### config.mk
export PLATFORM = ihp-sg13g2
export DESIGN_NAME = dac_spi_tx
export DESIGN_NICKNAME = d
export VERILOG_FILES = /design/src/rtl/dac_spi_pkg.sv /design/src/rtl/spi_tick_gen.sv /design/src/rtl/dac_spi_tx.sv
export SDC_FILE = /design/constraint.sdc
export NUM_CORES = 1
export LEC_CHECK = 0
export ABC_AREA = 0
export BUFFER_PORTS_ARGS = -buffer_cell sg13g2_buf_2
export CORE_AREA = 22 22 118 121
export CTS_CLUSTER_SIZE = 5
export DETAILED_ROUTE_END_ITERATION = 16
export DIE_AREA = 0 0 140 143
export PLACE_DENSITY_LB_ADDON = 0.3
export SYNTH_ARGS = -nofsm -noshare
export SYNTH_HDL_FRONTEND = slang
export SYNTH_HIERARCHICAL = 1
export SYNTH_SLANG_ARGS = --single-unit
### constraint.sdc
create_clock -name CLK100MHZ -period 2.4 [get_ports CLK100MHZ]
set_input_delay 0.24 -clock CLK100MHZ [delete_from_list [all_inputs] [get_ports CLK100MHZ]]
set_output_delay 0.24 -clock CLK100MHZ [all_outputs]
set_load 0.01 [all_outputs]
### src/rtl/dac_spi_pkg.sv
// Shared types and constants for the DAC SPI transmitter.
// Latency: n/a (declarations only).
// Backpressure: n/a.
package dac_spi_pkg;

  typedef enum logic [2:0] {
    IDLE  = 3'd0,
    SETUP = 3'd1,
    SHIFT = 3'd2,
    HOLD  = 3'd3,
    LDAC  = 3'd4
  } state_t;

  // Bit of the GPO word that requests an LDAC pulse after the frame.
  localparam int   LOAD_FLAG_BIT = 32;
  // Idle level of sclk (mode 1: idles low, DAC samples on falling edges).
  localparam logic SPI_CPOL      = 1'b0;

  // Width able to hold counts 0..max_count-1, never narrower than one bit.
  function automatic int cnt_width(input int max_count);
    return (max_count > 1) ? $clog2(max_count) : 1;
  endfunction

  function automatic int max3(input int a, input int b, input int c);
    int m;
    m = (a > b) ? a : b;
    return (m > c) ? m : c;
  endfunction

endpackage

### src/rtl/spi_tick_gen.sv
// Enable-gated clock divider: one-cycle tick every CLK_DIV enabled cycles, plus half-period phase.
// Latency: first tick CLK_DIV enabled cycles after clear; tick is combinational from the counter.
// Backpressure: none; counter freezes while en_i is low, clr_i restarts it at phase 0.
module spi_tick_gen
  import dac_spi_pkg::*;
#(
  parameter int CLK_DIV = 4
) (
  input  logic clk_i,
  input  logic rst_i,
  input  logic en_i,
  input  logic clr_i,
  output logic tick_o,
  output logic phase_o
);

  localparam int CW = cnt_width(CLK_DIV);

  logic [CW-1:0] cnt_q, cnt_d;
  logic          phase_q, phase_d;

  // phase 0: the next tick ends the sclk-high half (fall); phase 1: the next tick is a rise point.
  assign tick_o  = en_i && (cnt_q == CW'(CLK_DIV - 1));
  assign phase_o = phase_q;

  // Next-state for the divider count and half-period phase.
  always_comb begin
    cnt_d   = cnt_q;
    phase_d = phase_q;
    if (clr_i) begin
      cnt_d   = '0;
      phase_d = 1'b0;
    end else if (en_i) begin
      if (tick_o) begin
        cnt_d   = '0;
        phase_d = ~phase_q;
      end else begin
        cnt_d = cnt_q + 1'b1;
      end
    end
  end

  // Divider state registers.
  always_ff @(posedge clk_i or posedge rst_i) begin
    if (rst_i) begin
      cnt_q   <= '0;
      phase_q <= 1'b0;
    end else begin
      cnt_q   <= cnt_d;
      phase_q <= phase_d;
    end
  end

endmodule

### src/rtl/dac_spi_tx.sv
// Serialises one DAC frame from the GPO word over SPI mode 1 with SYNC and optional LDAC pulse.
// Latency: sync_n falls 1 cycle after start; busy lasts CS_SETUP+2*CLK_DIV*FRAME_BITS+CS_HOLD (+LDAC_WIDTH).
// Backpressure: start while busy is dropped and flagged on start_ignored; start in the done cycle is taken.
module dac_spi_tx
  import dac_spi_pkg::*;
#(
  parameter int FRAME_BITS = 24,
  parameter int CLK_DIV    = 4,
  parameter int CS_SETUP   = 2,
  parameter int CS_HOLD    = 2,
  parameter int LDAC_WIDTH = 3
) (
  input  logic         CLK100MHZ,
  input  logic         reset,
  input  logic         start,
  input  logic [127:0] data_in,
  output logic         busy,
  output logic         done,
  output logic         start_ignored,
  output logic         sclk,
  output logic         sdo,
  output logic         sync_n,
  output logic         ldac_n
);

  localparam int BW = cnt_width(FRAME_BITS);
  localparam int PW = cnt_width(max3(CS_SETUP, CS_HOLD, LDAC_WIDTH));

  // Bits of data_in that matter: the frame and the load flag.
  localparam logic [127:0] USED_MASK = (128'(1) << LOAD_FLAG_BIT) | ((128'(1) << FRAME_BITS) - 128'(1));

  state_t                state_q, state_d;
  logic [FRAME_BITS-1:0] sreg_q, sreg_d;
  logic [FRAME_BITS-1:0] shifted;
  logic [BW-1:0]         bit_q, bit_d;
  logic [PW-1:0]         cnt_q, cnt_d;
  logic                  load_q, load_d;
  logic                  busy_q, busy_d;
  logic                  done_q, done_d;
  logic                  ign_q, ign_d;
  logic                  sclk_q, sclk_d;
  logic                  sdo_q, sdo_d;
  logic                  sync_n_q, sync_n_d;
  logic                  ldac_n_q, ldac_n_d;
  logic                  start_acc;
  logic                  tick, phase;
  logic                  unused_data;

  assign unused_data = ^(data_in & ~USED_MASK);

  assign start_acc = start && (state_q == IDLE);

  spi_tick_gen #(
    .CLK_DIV(CLK_DIV)
  ) u_tick (
    .clk_i  (CLK100MHZ),
    .rst_i  (reset),
    .en_i   (state_q == SHIFT),
    .clr_i  (start_acc),
    .tick_o (tick),
    .phase_o(phase)
  );

  // Frame sequencing: setup, bit shifting on divider ticks, hold, optional LDAC pulse.
  always_comb begin
    state_d  = state_q;
    sreg_d   = sreg_q;
    bit_d    = bit_q;
    cnt_d    = cnt_q;
    load_d   = load_q;
    busy_d   = busy_q;
    done_d   = 1'b0;
    ign_d    = start && (state_q != IDLE);
    sclk_d   = sclk_q;
    sdo_d    = sdo_q;
    sync_n_d = sync_n_q;
    ldac_n_d = ldac_n_q;
    shifted  = sreg_q << 1;
    case (state_q)
      IDLE: begin
        if (start) begin
          sreg_d   = data_in[FRAME_BITS-1:0];
          load_d   = data_in[LOAD_FLAG_BIT];
          sdo_d    = data_in[FRAME_BITS-1];
          bit_d    = '0;
          cnt_d    = '0;
          busy_d   = 1'b1;
          sync_n_d = 1'b0;
          sclk_d   = SPI_CPOL;
          state_d  = SETUP;
        end
      end
      SETUP: begin
        if (cnt_q == PW'(CS_SETUP - 1)) begin
          cnt_d   = '0;
          sclk_d  = ~SPI_CPOL;
          state_d = SHIFT;
        end else begin
          cnt_d = cnt_q + 1'b1;
        end
      end
      SHIFT: begin
        if (tick) begin
          if (!phase) begin
            sclk_d = SPI_CPOL;
          end else if (bit_q == BW'(FRAME_BITS - 1)) begin
            // Low half of the last bit is over: frame body complete.
            sdo_d   = 1'b0;
            cnt_d   = '0;
            state_d = HOLD;
          end else begin
            sclk_d = ~SPI_CPOL;
            sreg_d = shifted;
            sdo_d  = shifted[FRAME_BITS-1];
            bit_d  = bit_q + 1'b1;
          end
        end
      end
      HOLD: begin
        if (cnt_q == PW'(CS_HOLD - 1)) begin
          cnt_d    = '0;
          sync_n_d = 1'b1;
          if (load_q) begin
            ldac_n_d = 1'b0;
            state_d  = LDAC;
          end else begin
            busy_d  = 1'b0;
            done_d  = 1'b1;
            state_d = IDLE;
          end
        end else begin
          cnt_d = cnt_q + 1'b1;
        end
      end
      LDAC: begin
        if (cnt_q == PW'(LDAC_WIDTH - 1)) begin
          cnt_d    = '0;
          ldac_n_d = 1'b1;
          busy_d   = 1'b0;
          done_d   = 1'b1;
          state_d  = IDLE;
        end else begin
          cnt_d = cnt_q + 1'b1;
        end
      end
      default: state_d = IDLE;
    endcase
  end

  // State and output registers; reset drives pins to idle levels immediately.
  always_ff @(posedge CLK100MHZ or posedge reset) begin
    if (reset) begin
      state_q  <= IDLE;
      sreg_q   <= '0;
      bit_q    <= '0;
      cnt_q    <= '0;
      load_q   <= 1'b0;
      busy_q   <= 1'b0;
      done_q   <= 1'b0;
      ign_q    <= 1'b0;
      sclk_q   <= SPI_CPOL;
      sdo_q    <= 1'b0;
      sync_n_q <= 1'b1;
      ldac_n_q <= 1'b1;
    end else begin
      state_q  <= state_d;
      sreg_q   <= sreg_d;
      bit_q    <= bit_d;
      cnt_q    <= cnt_d;
      load_q   <= load_d;
      busy_q   <= busy_d;
      done_q   <= done_d;
      ign_q    <= ign_d;
      sclk_q   <= sclk_d;
      sdo_q    <= sdo_d;
      sync_n_q <= sync_n_d;
      ldac_n_q <= ldac_n_d;
    end
  end

  assign busy          = busy_q;
  assign done          = done_q;
  assign start_ignored = ign_q;
  assign sclk          = sclk_q;
  assign sdo           = sdo_q;
  assign sync_n        = sync_n_q;
  assign ldac_n        = ldac_n_q;

endmodule

Word-level counts from Yosys, hierarchy flattened
Cells that the tools add are included.
{"block": "op_classes", "n_addsub": 3, "n_bitwise": 1, "reduce_logical": 24, "muxes": 57, "n_eq_ne": 19}
{"op": "two-way mux 23 bit", "n": 4}
{"op": "one-hot mux 23 bit (2 select lines)", "n": 1}
{"op": "two-way mux 3 bit", "n": 8}
{"op": "two-way mux 1 bit", "n": 22}
{"op": "two-way mux 5 bit", "n": 4}
{"op": "inequality test 2 bit (second input constant)", "n": 10}
{"op": "AND reduction 5 bit", "n": 4}
{"op": "two-way mux 2 bit", "n": 9}
{"op": "one-hot mux 3 bit (5 select lines)", "n": 1}
{"op": "one-hot mux 5 bit (2 select lines)", "n": 1}
{"op": "nonzero test 2 bit", "n": 5}
{"op": "nonzero test 3 bit", "n": 3}
{"op": "one-hot mux 1 bit (2 select lines)", "n": 4}
{"op": "one-hot mux 2 bit (4 select lines)", "n": 1}
{"op": "AND reduction 4 bit", "n": 2}
{"op": "AND reduction 7 bit", "n": 1}
{"op": "== test 3 x 2 -> 1 bit (second input constant)", "n": 2}
{"op": "one-hot mux 1 bit (3 select lines)", "n": 2}
{"op": "adder 5 x 1 -> 5 bit (second input constant)", "n": 1}
{"op": "== test 5 bit (second input constant)", "n": 1}
{"op": "adder 2 x 1 -> 2 bit (second input constant)", "n": 2}
{"op": "== test 2 bit (second input constant)", "n": 2}
{"op": "AND reduction 2 bit", "n": 2}
{"op": "nonzero test 4 bit", "n": 1}
{"op": "other kinds (9)", "n": 11}
{"block": "totals", "input_bits": 131, "register_bits": 44, "word_cells": 118, "output_inout_bits": 7}

Depth between registers and ports, before layout
Gate-level depths: netlist of the first run.
{"block": "depth", "depth_word": 5, "mapped_depth": 12, "depth_no_buf": 8}

Modules after synthesis
Netlist of the first run, hierarchy kept.
{"mod": "dac_spi_tx", "area_each_um2": 3969.8, "seq_area_each_um2": 2008.5, "cells_per_inst": 200, "n_inst": 1}
{"mod": "spi_tick_gen", "area_each_um2": 237.7, "seq_area_each_um2": 147.0, "cells_per_inst": 12, "n_inst": 1}

Least setup slack after synthesis of the first run
Ideal clock, no wire load.
{"block": "synth_path", "path_type": "reg-to-reg", "start": "register state_q[1]", "end": "register sreg_q[10]", "required_time_ps": 2278, "setup_ps": 122, "arrival_ps": 1624, "path_slack_ps": 655, "n_path_buf": 3, "path_stages_with_launch": 12, "period_less_slack_ps": 1745, "path_cell_list": "dfrbpq_1 > nor2b_2 > nand2_2 > buf_2 > inv_1 > and3_2 > nand2_1 > nor3_2 > a21o_2 > buf_8 > buf_16 > mux2_1"}
{"block": "synth_via", "elab_chain_cells": 4, "elab_cells_between_ends": 10, "classes_between": "eq/ne (5); mux (1); reduce/logical (4)"}
{"element": "start: declaration", "line": "dac_spi_tx.sv:32", "rtl": "state_t state_q, state_d;"}
{"element": "start signal: assignment", "line": "dac_spi_tx.sv:166", "rtl": "state_q <= state_d;"}
{"element": "== test 3 x 2 -> 1 bit", "line": "dac_spi_tx.sv:58", "rtl": ".en_i (state_q == SHIFT),"}
{"element": "logical AND 1 bit", "line": "spi_tick_gen.sv:23", "rtl": "assign tick_o = en_i && (cnt_q == CW'(CLK_DIV - 1));"}
{"element": "named net tick", "line": "dac_spi_tx.sv:46", "rtl": "logic tick, phase;"}
{"element": "inequality test 2 bit (no line)"}
{"element": "AND reduction 5 bit (no line)"}
{"element": "end signal: assignment", "line": "dac_spi_tx.sv:167", "rtl": "sreg_q <= sreg_d;"}
{"element": "end: declaration", "line": "dac_spi_tx.sv:33", "rtl": "logic [FRAME_BITS-1:0] sreg_q, sreg_d;"}
The timed path passes the listed nets, and every way through them passes these cells.
A chain may end at the register's enable or synchronous reset.

Worst setup path in the final report of the first run
{"block": "layout_path", "start": "register state_q[1]", "end": "register bit_q[2]"}
{"block": "layout_via", "elab_chain_cells": 4, "elab_cells_between_ends": 10, "classes_between": "eq/ne (5); mux (1); reduce/logical (4)"}
{"element": "== test 3 x 2 -> 1 bit", "line": "dac_spi_tx.sv:58"}
{"element": "logical AND 1 bit", "line": "spi_tick_gen.sv:23"}
{"element": "named net tick", "line": "dac_spi_tx.sv:46"}
{"element": "inequality test 2 bit (no line)"}
{"element": "AND reduction 5 bit (no line)"}
{"element": "end signal: assignment", "line": "dac_spi_tx.sv:168", "rtl": "bit_q <= bit_d;"}
{"element": "end: declaration", "line": "dac_spi_tx.sv:35", "rtl": "logic [BW-1:0] bit_q, bit_d;"}
The timed path passes the listed nets, and every way through them passes these cells.

==> impl_metrics.toml, run 1 <==
[global_route]
grt_use_total_pct = 5.03
grt_pass1_wl_um = 10900
grt_max_degree = 9
grt_overflow = 0
grt_pass1_vias = 1716
antenna_found_initial = 0

[pwr]
power_frac_seq_pct = 57.1
p_int_uw = 2060
p_sw_share_pct = 24.9
leakagePower_uw = 0.321
p_switching_uw = 682
power.share.clock_pct = 11.3
combPwrFrac_pct = 31.6
vdd_drop_max_v = 0.00275
p_per_area_nw_per_um2 = 595

[clock_network]
cts_hold_buf = 0
cts_made_buffers = 9
cts_resized = 0
cts_buffer_depth = 2
cts_root_buf = "buf_4"
post-cts-setup-buffers = 0
clkTransAtPathRegs_ns = 0.05
cts_max_level = 3
clkSinkCount = 44
clk_latency_ns = 0.24
cts_tree = "built"

[timing]
fin_crit_ns = 2.00
tns_ns = 0
setup_viol = 0
fmax_mhz = 500
worst_slew_pin_slew_ns = 0.238
rsz0062_at_grt = "no"
holdWs_ns = 0.171
fin_crit_sh_pct = 83.3
max_slew_margin_pct = 90.5
finClkSkew_ns = 0.00823
drv_fanout = 0
finalMaxSlewViolations = 0
hold_viol = 0

[route]
via_per_inst = 5.99
drtAntennaViolNets = 0
drt-initial-drc-count = 105
drc = 0
drt-wirelength-per-cell_um = 25.7
highest_layer = "Metal4"
wl_um = 6860
wl_metal3_um = 3000
dr.pass1.iters = 4
drt-metal2-wl_um = 3760
via_count = 1600
metal4_wirelength_um = 102

[yosys]
synth_simple_gate_area_share_pct = 13.1
synth_comb_area_leader = "multiplexers"
synth_cells = 212
muxShareOfSynthArea_pct = 19.0
syn_area_um2 = 4210
synth-compound-area-share_pct = 9.05
ys.flop_type = "dfrbpq_1"
synth_xor_area_share_pct = 1.38
ys_warn_count = 4
synthDistinctLibCells = 35
syn-num-nets = 343
ys_ff_latch = 44
seq_area_frac_synth_pct = 51.2
syn_avg_cell_area_um2 = 19.8

[final_layout]
area_growth_pct = 9.49
drive_above_1_share_pct = 19.5
layout.nets = 396
n_antenna_cell = 0
fillers = 547
regArea_um2 = 2160
multi_input_area_um2 = 1790

[floorplan]
design.core.area_um2 = 9390
die_area_um2 = 20000
dieWidth_um = 140
start_util_pct = 44.8
io_pins = 138
well_tap_count = 0
fp-row-count = 26
chipHeight_um = 143

[setup_path]
worstPathRequired_ns = 2.52
endpoint_kind = "register"
path_max_fanout = 8
criticalPathCategory = "reg2reg"
startpoint_type = "register"
crit_arrival_ns = 2.12

[placed_design]
gp_congestion = 0.501
numPortBuffers = 34
dp.final_hpwl_um = 5060

[status]
outcome = "finished, final reports clean"

[worst_hold_path]
hold_path.class = "in2reg"

[job]
cap_violations = 0
==> power by group through the flow <==
stage                     clock (uW)  combinational, uW  sequential [uW]
after floorplan                    0                754             1550
after global placement             0                858             1580
after detailed placement           0                867             1580
after CTS                        319                878             1570
after global routing             344                962             1590
final                            309                867             1570
==> cells in the mapped netlist (2+ instances only) <==
| cell | n | share of area, % |
|---|---|---|
| nor2b_1 | 8 | 1.7 |
| buf_1 | 3 | 0.52 |
| and2_1 | 5 | 1.1 |
| nor2b_2 | 2 | 0.60 |
| dfrbpq_1 | 44 | 51 |
| a21oi_1 | 10 | 2.2 |
| xnor2_1 | 2 | 0.69 |
| buf_2 | 2 | 0.43 |
| xor2_1 | 2 | 0.69 |
| nand3b_1 | 2 | 0.60 |
| nand2_1 | 6 | 1.0 |
| and3_1 | 4 | 1.2 |
| buf_8 | 2 | 1.1 |
| a21o_1 | 3 | 0.91 |
| inv_1 | 12 | 1.6 |
| nand2b_1 | 2 | 0.43 |
| or2_1 | 3 | 0.65 |
| nand3_1 | 7 | 1.5 |
| o21ai_1 | 21 | 4.5 |
| buf_16 | 2 | 2.2 |
| nor2_1 | 11 | 1.9 |
| mux2_1 | 44 | 19 |
| a22oi_1 | 3 | 0.77 |
==> cell type report <==
cell class	count	share of cell area [%]
clock buffers	9	2.84
clock inverters	4	0.473
inverters	13	1.58
multi-input cells	145	38.8
flip-flops and latches	44	46.8
repair buffers	52	9.53
==> cell families (layout without fill, tap and decap cells) <==
family	count (synthesis)	in the layout
AND/OR/NAND/NOR	58	58
multiplexers	44	44
flip-flops	44	44
AO/OA/AOI/OAI	39	39
buffers and inverters	23	78
XOR/XNOR	4	4
==> flip-flops by register name (all words and copies together) (netlist names) <==
register,count
u_tick/phase_o,1
bit_q,5
sclk,1
u_tick/cnt_q,2
busy,1
state_q,3
sync_n,1
ldac_n,1
done,1
sreg_q,23
load_q,1
sdo,1
cnt_q,2
start_ignored,1
==> worst max-delay path: stages, from the launching register on <==
cell and delay, ns:
dfrbpq_1 0.19, nor2b_2 0.17, nand2_2 0.17, inv_1 0.16, and3_2 0.20, nand2_1 0.10
nor3_2 0.21, a21o_2 0.24, buf_1 0.19, buf_1 0.16, a21oi_1 0.07
==> layout by cell type, fill, tap and decap left out, drive strengths merged <==
cell type / netlist / layout
nor3: 2 / 2
o21ai: 21 / 21
a221oi: 1 / 1
nand2b: 3 / 3
a21oi: 10 / 10
xnor2: 2 / 2
or2: 3 / 3
nand3b: 2 / 2
nor2: 12 / 12
and2: 5 / 5
and3: 5 / 5
dfrbpq: 44 / 44
nand3: 7 / 7
xor2: 2 / 2
nor2b: 10 / 10
or3: 1 / 1
nand2: 7 / 7
a21o: 4 / 4
nand4: 1 / 1
mux2: 44 / 44
inv: 13 / 17
buf: 10 / 61
a22oi: 3 / 3
==> stage by stage <==
| step | std cells | utilization, % | cell area [um2] | power [uW] | setup slack [ns] |
|---|---|---|---|---|---|
| 5_1_grt | 267 | 49.1 | 4610 | 2900 | 0.253 |
| 4_1_cts | 267 | 49.1 | 4610 | 2770 | 0.406 |
| 6_report | 267 | 49.1 | 4610 | 2740 | 0.402 |
| 2_1_floorplan | 212 | - | 4210 | 2310 | 0.655 |
| 3_3_place_gp | 254 | 47.4 | 4450 | 2430 | 0.458 |
| 3_5_place_dp | 254 | 47.4 | 4450 | 2450 | 0.418 |
==> final timing paths <==
path	from	to	slack (ns)	cells past startpoint
setup / recovery	state_q[1]	bit_q[2]	0.40	10
hold / removal	data_in[32]	load_q	0.17	3
setup reg to reg	state_q[1]	bit_q[2]	0.40	10
hold reg to reg	sdo	sdo	0.29	2
max in group asynchronous	reset	sreg_q[6]	1.47	4
min in group asynchronous	reset	u_tick/phase_o	0.26	2
==> routing by layer <==
| layer | vias up | global-route usage, % |
|---|---|---|
| Metal2 | 701 | 13.5 |
| Metal4 | 0 | 0 |
| Metal3 | 21 | 7.45 |
| Metal1 | 878 | - |
| Metal5 | - | 0 |
(Power assumes the default switching activity.)
==> run 2: changes to the inputs <==
Settings changed: ABC_AREA 0 to 1, CORE_AREA 22 22 118 121 to 22 22 125 128, DIE_AREA 0 0 140 143 to 0 0 147 150.
Clock period 2.4 ns to 1.6 ns, I/O delays scaled along.
==> run 2 against run 1 <==
Synthesized cell count rose by 55%. First-iteration DRC count fell by 31%. Largest power group unchanged. Critical endpoint is now sreg_q[8]. Clock skew fell by 0.0030 ns. Via count rose by 31%. Combinational power rose by 72%.
==> impl_metrics.toml, run 2 <==
[route]
wl_metal3_um = 3380
drc = 0
drt-wirelength-per-cell_um = 18.9
via_per_inst = 5.33
drtAntennaViolNets = 0
drt-metal2-wl_um = 3990
metal4_wirelength_um = 21
via_count = 2089
wl_um = 7390
drt-initial-drc-count = 72
highest_layer = "Metal4"
dr.pass1.iters = 4

[setup_path]
rr_endpoint = "sreg_q[8]"
path_max_fanout = 7
startpoint_type = "register"
worstPathRequired_ns = 1.72
criticalPathCategory = "reg2reg"
path_common_cell = "nand2_1"
reg2regPathDepth = 14
crit_arrival_ns = 1.56
slowest_delay_ns = 0.23
endpoint_kind = "register"
r2r-start = "state_q[2]"
slowest_stage = "dfrbpq_1"
r2r_setup_slack_ns = 0.16
crit_chain = "nor2_2 -> nand2_1 -> inv_4 -> nand2_2 -> nor2b_2 -> inv_1 -> nand3_1 -> nand2_1 -> nor2b_1 -> nand3_1 -> buf_4 -> buf_1 -> nand2_1 -> nand2_1"

[final_layout]
fin_util_pct = 47.3
drive_above_1_share_pct = 14.8
largest_reg_flops = 23
layout.nets = 521
top_register = "sreg_q"
area_growth_pct = 12.8
layout_common_cells = "nand2_1, inv_1, dfrbpq_1, nand3_1, buf_2"
reg_top3 = "sreg_q (23), bit_q (5), state_q (3)"
final_common_cell = "nand2_1"
n_antenna_cell = 0
fillers = 680

[clock_network]
clk_latency_ns = 0.23
cts_tree = "built"
cts_resized = 0
cts_hold_buf = 0
clkTransAtPathRegs_ns = 0.04
cts_root_buf = "buf_4"
post-cts-setup-buffers = 0
clkSinkCount = 44
cts_buffer_depth = 2
cts_max_level = 3
cts_made_buffers = 9

[yosys]
ys_warn_count = 4
synth_top_area_share_pct = 49.0
synth_area_leaders = "dfrbpq_1, nand2_1, nand3_1, inv_1, o21ai_1"
syn_area_um2 = 4400
yosys.area.top_type = "dfrbpq_1"
netlist_top_cells_count = "nand2_1, inv_1, dfrbpq_1, nand3_1, o21ai_1"
synthDistinctLibCells = 21
ys.flop_type = "dfrbpq_1"
yosysMostFrequentCell = "nand2_1"
ys_ff_latch = 44
seq_area_frac_synth_pct = 49.0
syn-num-nets = 459
syn_avg_cell_area_um2 = 13.4
synth_cells = 328

[job]
cap_violations = 0

[floorplan]
fp-row-count = 27
chipHeight_um = 150
io_pins = 138
design.core.area_um2 = 10500
dieWidth_um = 147
start_util_pct = 41.9
well_tap_count = 0
die_area_um2 = 22100

[pwr]
vdd_drop_max_v = 0.00539
leakagePower_uw = 0.357
p_per_area_nw_per_um2 = 854

[global_route]
antenna_found_initial = 0
grt_pass1_vias = 2144
grt_use_total_pct = 4.83
grt_overflow = 0
grt_pass1_wl_um = 11900
grt_max_degree = 9

[worst_hold_path]
holdPathStages = 3
hold_start = "data_in[0]"
holdPathEnd = "sreg_q[0]"
hold_path.class = "in2reg"

[timing]
setup_viol = 0
finalMaxSlewViolations = 0
fmax_mhz = 695
finClkSkew_ns = 0.00520
worst_slew_pin_slew_ns = 0.365
tns_ns = 0
hold_viol = 0
fin_crit_sh_pct = 90.0
fin_crit_ns = 1.44
max_slew_margin_pct = 85.5
worst_slack_ns = 0.160
rsz0062_at_grt = "no"
drv_fanout = 0

[placed_design]
numPortBuffers = 34
place_ws_ns = 0.158
dp.final_hpwl_um = 5750
gp_congestion = 0.513

[status]
outcome = "finished, final reports clean"
[run 2: changes by cell type after synthesis, moves of 4 or more]
cell	change
buf_1	+7
a21oi_1	-6
nor2_1	+6
inv_1	+33
nor3_1	+6
nand3_1	+34
nand2_1	+107
and3_1	-4
and2_1	-5
mux2_1	-43
o21ai_1	+5
[run 2: power breakdown]
part	switching [uW]	internal [uW]	total, uW
Clock	251	214	465
Combinational	894	596	1490
Sequential	137	2140	2280
Total	1280	2950	4230
[run 2: critical path, delay by kind of cell (launching register included)]
family / cells / cell delay, ns
and+or+nand+nor: 10 / 0.78
buffers and inverters: 4 / 0.33
DFF: 1 / 0.23
[run 2: stage by stage]
step	total power [uW]	hold slack, ns	instances	cell area [um2]
final	4230	0.0982	392	4960
after global placement	3770	0.276	379	4810
after CTS	4280	0.0978	392	4960
after detailed placement	3800	0.278	379	4810
after floorplan	3410	0.264	328	4400
after global routing	4540	0.0965	392	4960
[run 2: cells by family (layout without fill, tap and decap cells)]
kind of cell           Yosys count  in the layout  share of synthesized area, %
DFF                             44             44                          49.0
and+or+nand+nor                191            191                          34.5
AOI/OAI and AO/OA               32             32                          6.68
muxes                            1              1                         0.413
buffers and inverters           60            124                          9.41
[run 2: cell type report]
type                            count  area (um2)  area share (%)
Clock buffer                        9         131            2.63
Clock inverter                      4        21.8           0.439
Inverter                           46         256            5.16
Multi-Input combinational cell    224        1830            36.8
Sequential cell                    44        2160            43.5
Timing Repair Buffer               65         570            11.5
[run 2: per-layer routing]
metal	GRT usage, %	up-vias
Metal5	0	-
Metal3	7.83	6
Metal1	-	1186
Metal4	0	0
Metal2	12.0	897
[run 2: worst max-delay path by stage]
stage | start | end | slack [ns] | cells past startpoint
3_3_place_gp | state_q[2] | sreg_q[19] | 0.18 | 14
4_1_cts | state_q[2] | sreg_q[1] | 0.14 | 14
5_1_grt | state_q[2] | sreg_q[3] | 0.02 | 14
6_report | state_q[2] | sreg_q[8] | 0.16 | 14
2_1_floorplan | state_q[2] | bit_q[3] | 0.26 | 15
3_5_place_dp | state_q[2] | sreg_q[1] | 0.16 | 14
==> run 3: changes to the inputs <==
Settings changed: ABC_AREA 1 to default, CORE_AREA 22 22 125 128 to 22 22 124 127, DIE_AREA 0 0 147 150 to 0 0 146 149, RECOVER_POWER from default to 25.
==> run 3 against run 2 <==
Combinational power down 12%. Final cell count down 30%. Worst hold slack worse by 0.0062 ns. Critical path type unchanged. Die area down 1.3%. Largest power group unchanged. First-iteration DRC count up 6.9%. Count of clock-buffer cells in the layout up 3. Clock power up 4%.
==> impl_metrics.toml, run 3 (synthesized netlist as in run 1, its figures left out) <==
[setup_path]
crit_path_start = "state_q[0]"
r2r_setup_slack_ns = 0.11
endpoint_kind = "register"
crit_arrival_ns = 1.60
path_max_fanout = 8
r2r-start = "state_q[0]"
startpoint_type = "register"
criticalPathCategory = "reg2reg"
worstPathRequired_ns = 1.71
rr_endpoint = "sreg_q[17]"
reg2regPathDepth = 9

[global_route]
antenna_found_initial = 0
grt_pass1_vias = 1713
grt_max_degree = 9
grt_overflow = 0
grt_use_total_pct = 4.45
grt_pass1_wl_um = 10600

[clock_network]
cts_tree = "built"
clkSinkCount = 44
cts_made_buffers = 9
cts_root_buf = "buf_4"
clkTransAtPathRegs_ns = 0.05
clk_latency_ns = 0.23
cts_max_level = 3
cts_resized = 0
post-cts-setup-buffers = 0
cts_buffer_depth = 2
cts_hold_buf = 0

[pwr]
p_per_area_nw_per_um2 = 887
leakagePower_uw = 0.377
vdd_drop_max_v = 0.00423
power_uw = 4150

[timing]
rsz0062_at_grt = "no"
finalMaxSlewViolations = 0
max_slew_margin_pct = 90.7
fin_crit_ns = 1.49
tns_ns = 0
drv_fanout = 0
finClkSkew_ns = 0.0108
hold_viol = 0
fmax_mhz = 672
holdWs_ns = 0.0921
fin_crit_sh_pct = 93.1
worst_slew_pin_slew_ns = 0.232
setup_viol = 0

[floorplan]
fp-row-count = 27
design.core.area_um2 = 10400
start_util_pct = 40.5
well_tap_count = 0
die_area_um2 = 21800
dieWidth_um = 146
chipHeight_um = 149
io_pins = 138

[route]
wl_metal3_um = 2860
metal4_wirelength_um = 101
drt-metal2-wl_um = 3840
drt-wirelength-per-cell_um = 24.7
via_count = 1617
highest_layer = "Metal4"
drc = 0
via_per_inst = 5.86
wl_um = 6800
dr.pass1.iters = 4
drtAntennaViolNets = 0
drt-initial-drc-count = 77

[final_layout]
layout.nets = 402
top_register = "sreg_q"
largest_reg_flops = 23
n_antenna_cell = 0
drive_above_1_share_pct = 19.9
final_common_cell = "mux2_1"
layout_common_cells = "mux2_1, dfrbpq_1, buf_2, buf_1, o21ai_1"
area_growth_pct = 11.3
reg_top3 = "sreg_q (23), bit_q (5), state_q (3)"

[worst_hold_path]
hold_path.class = "in2reg"
hold_start = "data_in[0]"
holdPathStages = 3
holdPathEnd = "sreg_q[0]"

[job]
cap_violations = 0

[placed_design]
numPortBuffers = 34
gp_congestion = 0.492
dp.final_hpwl_um = 5340

[status]
outcome = "finished, final reports clean"
==> run 3: layout make-up <==
| type | count | area (um2) |
|---|---|---|
| fillers | 640 | 5700 |
| clock buffers | 12 | 152 |
| repair buffers | 58 | 483 |
| clock inverters | 4 | 21.8 |
| multi-input cells | 145 | 1790 |
| flip-flops and latches | 44 | 2160 |
| inverters | 13 | 78.0 |
==> run 3: worst max-delay path: stages, from the launching register on <==
cell and delay [ns]:
dfrbpq_1 0.23, inv_2 0.08, nand2_2 0.09, inv_4 0.05, and3_2 0.16, nand2_2 0.07
nor3_2 0.11, a21o_2 0.16, buf_1 0.21, mux2_1 0.21
==> run 3: worst max-delay path by stage <==
stage                 endpoint  slack (ns)  cells after the start
global route          bit_q[1]       0.005                     10
detailed placement  sreg_q[19]        0.11                      9
global placement    sreg_q[17]        0.12                      9
finish              sreg_q[17]        0.11                      9
CTS                 sreg_q[17]        0.10                      9
floorplan           sreg_q[10]       0.006                     11
==> run 3: through the flow <==
step | utilization, % | setup WS (ns) | instance area [um2] | instances
floorplan | - | 0.00594 | 4230 | 212
global placement | 43.4 | 0.124 | 4510 | 260
detailed placement | 43.4 | 0.108 | 4510 | 260
CTS | 45.1 | 0.103 | 4680 | 276
global route | 45.1 | 0.00525 | 4680 | 276
finish | 45.1 | 0.111 | 4680 | 276
==> run 3: power breakdown <==
part	switching [uW]	internal, uW
clock	248	235
sequential	194	2170
combinational	584	725
==> run 3: routing by layer <==
layer | up-vias | track usage (%)
Metal5 | - | 0
Metal4 | 0 | 0.0655
Metal3 | 23 | 6.69
Metal2 | 702 | 11.7
Metal1 | 892 | -
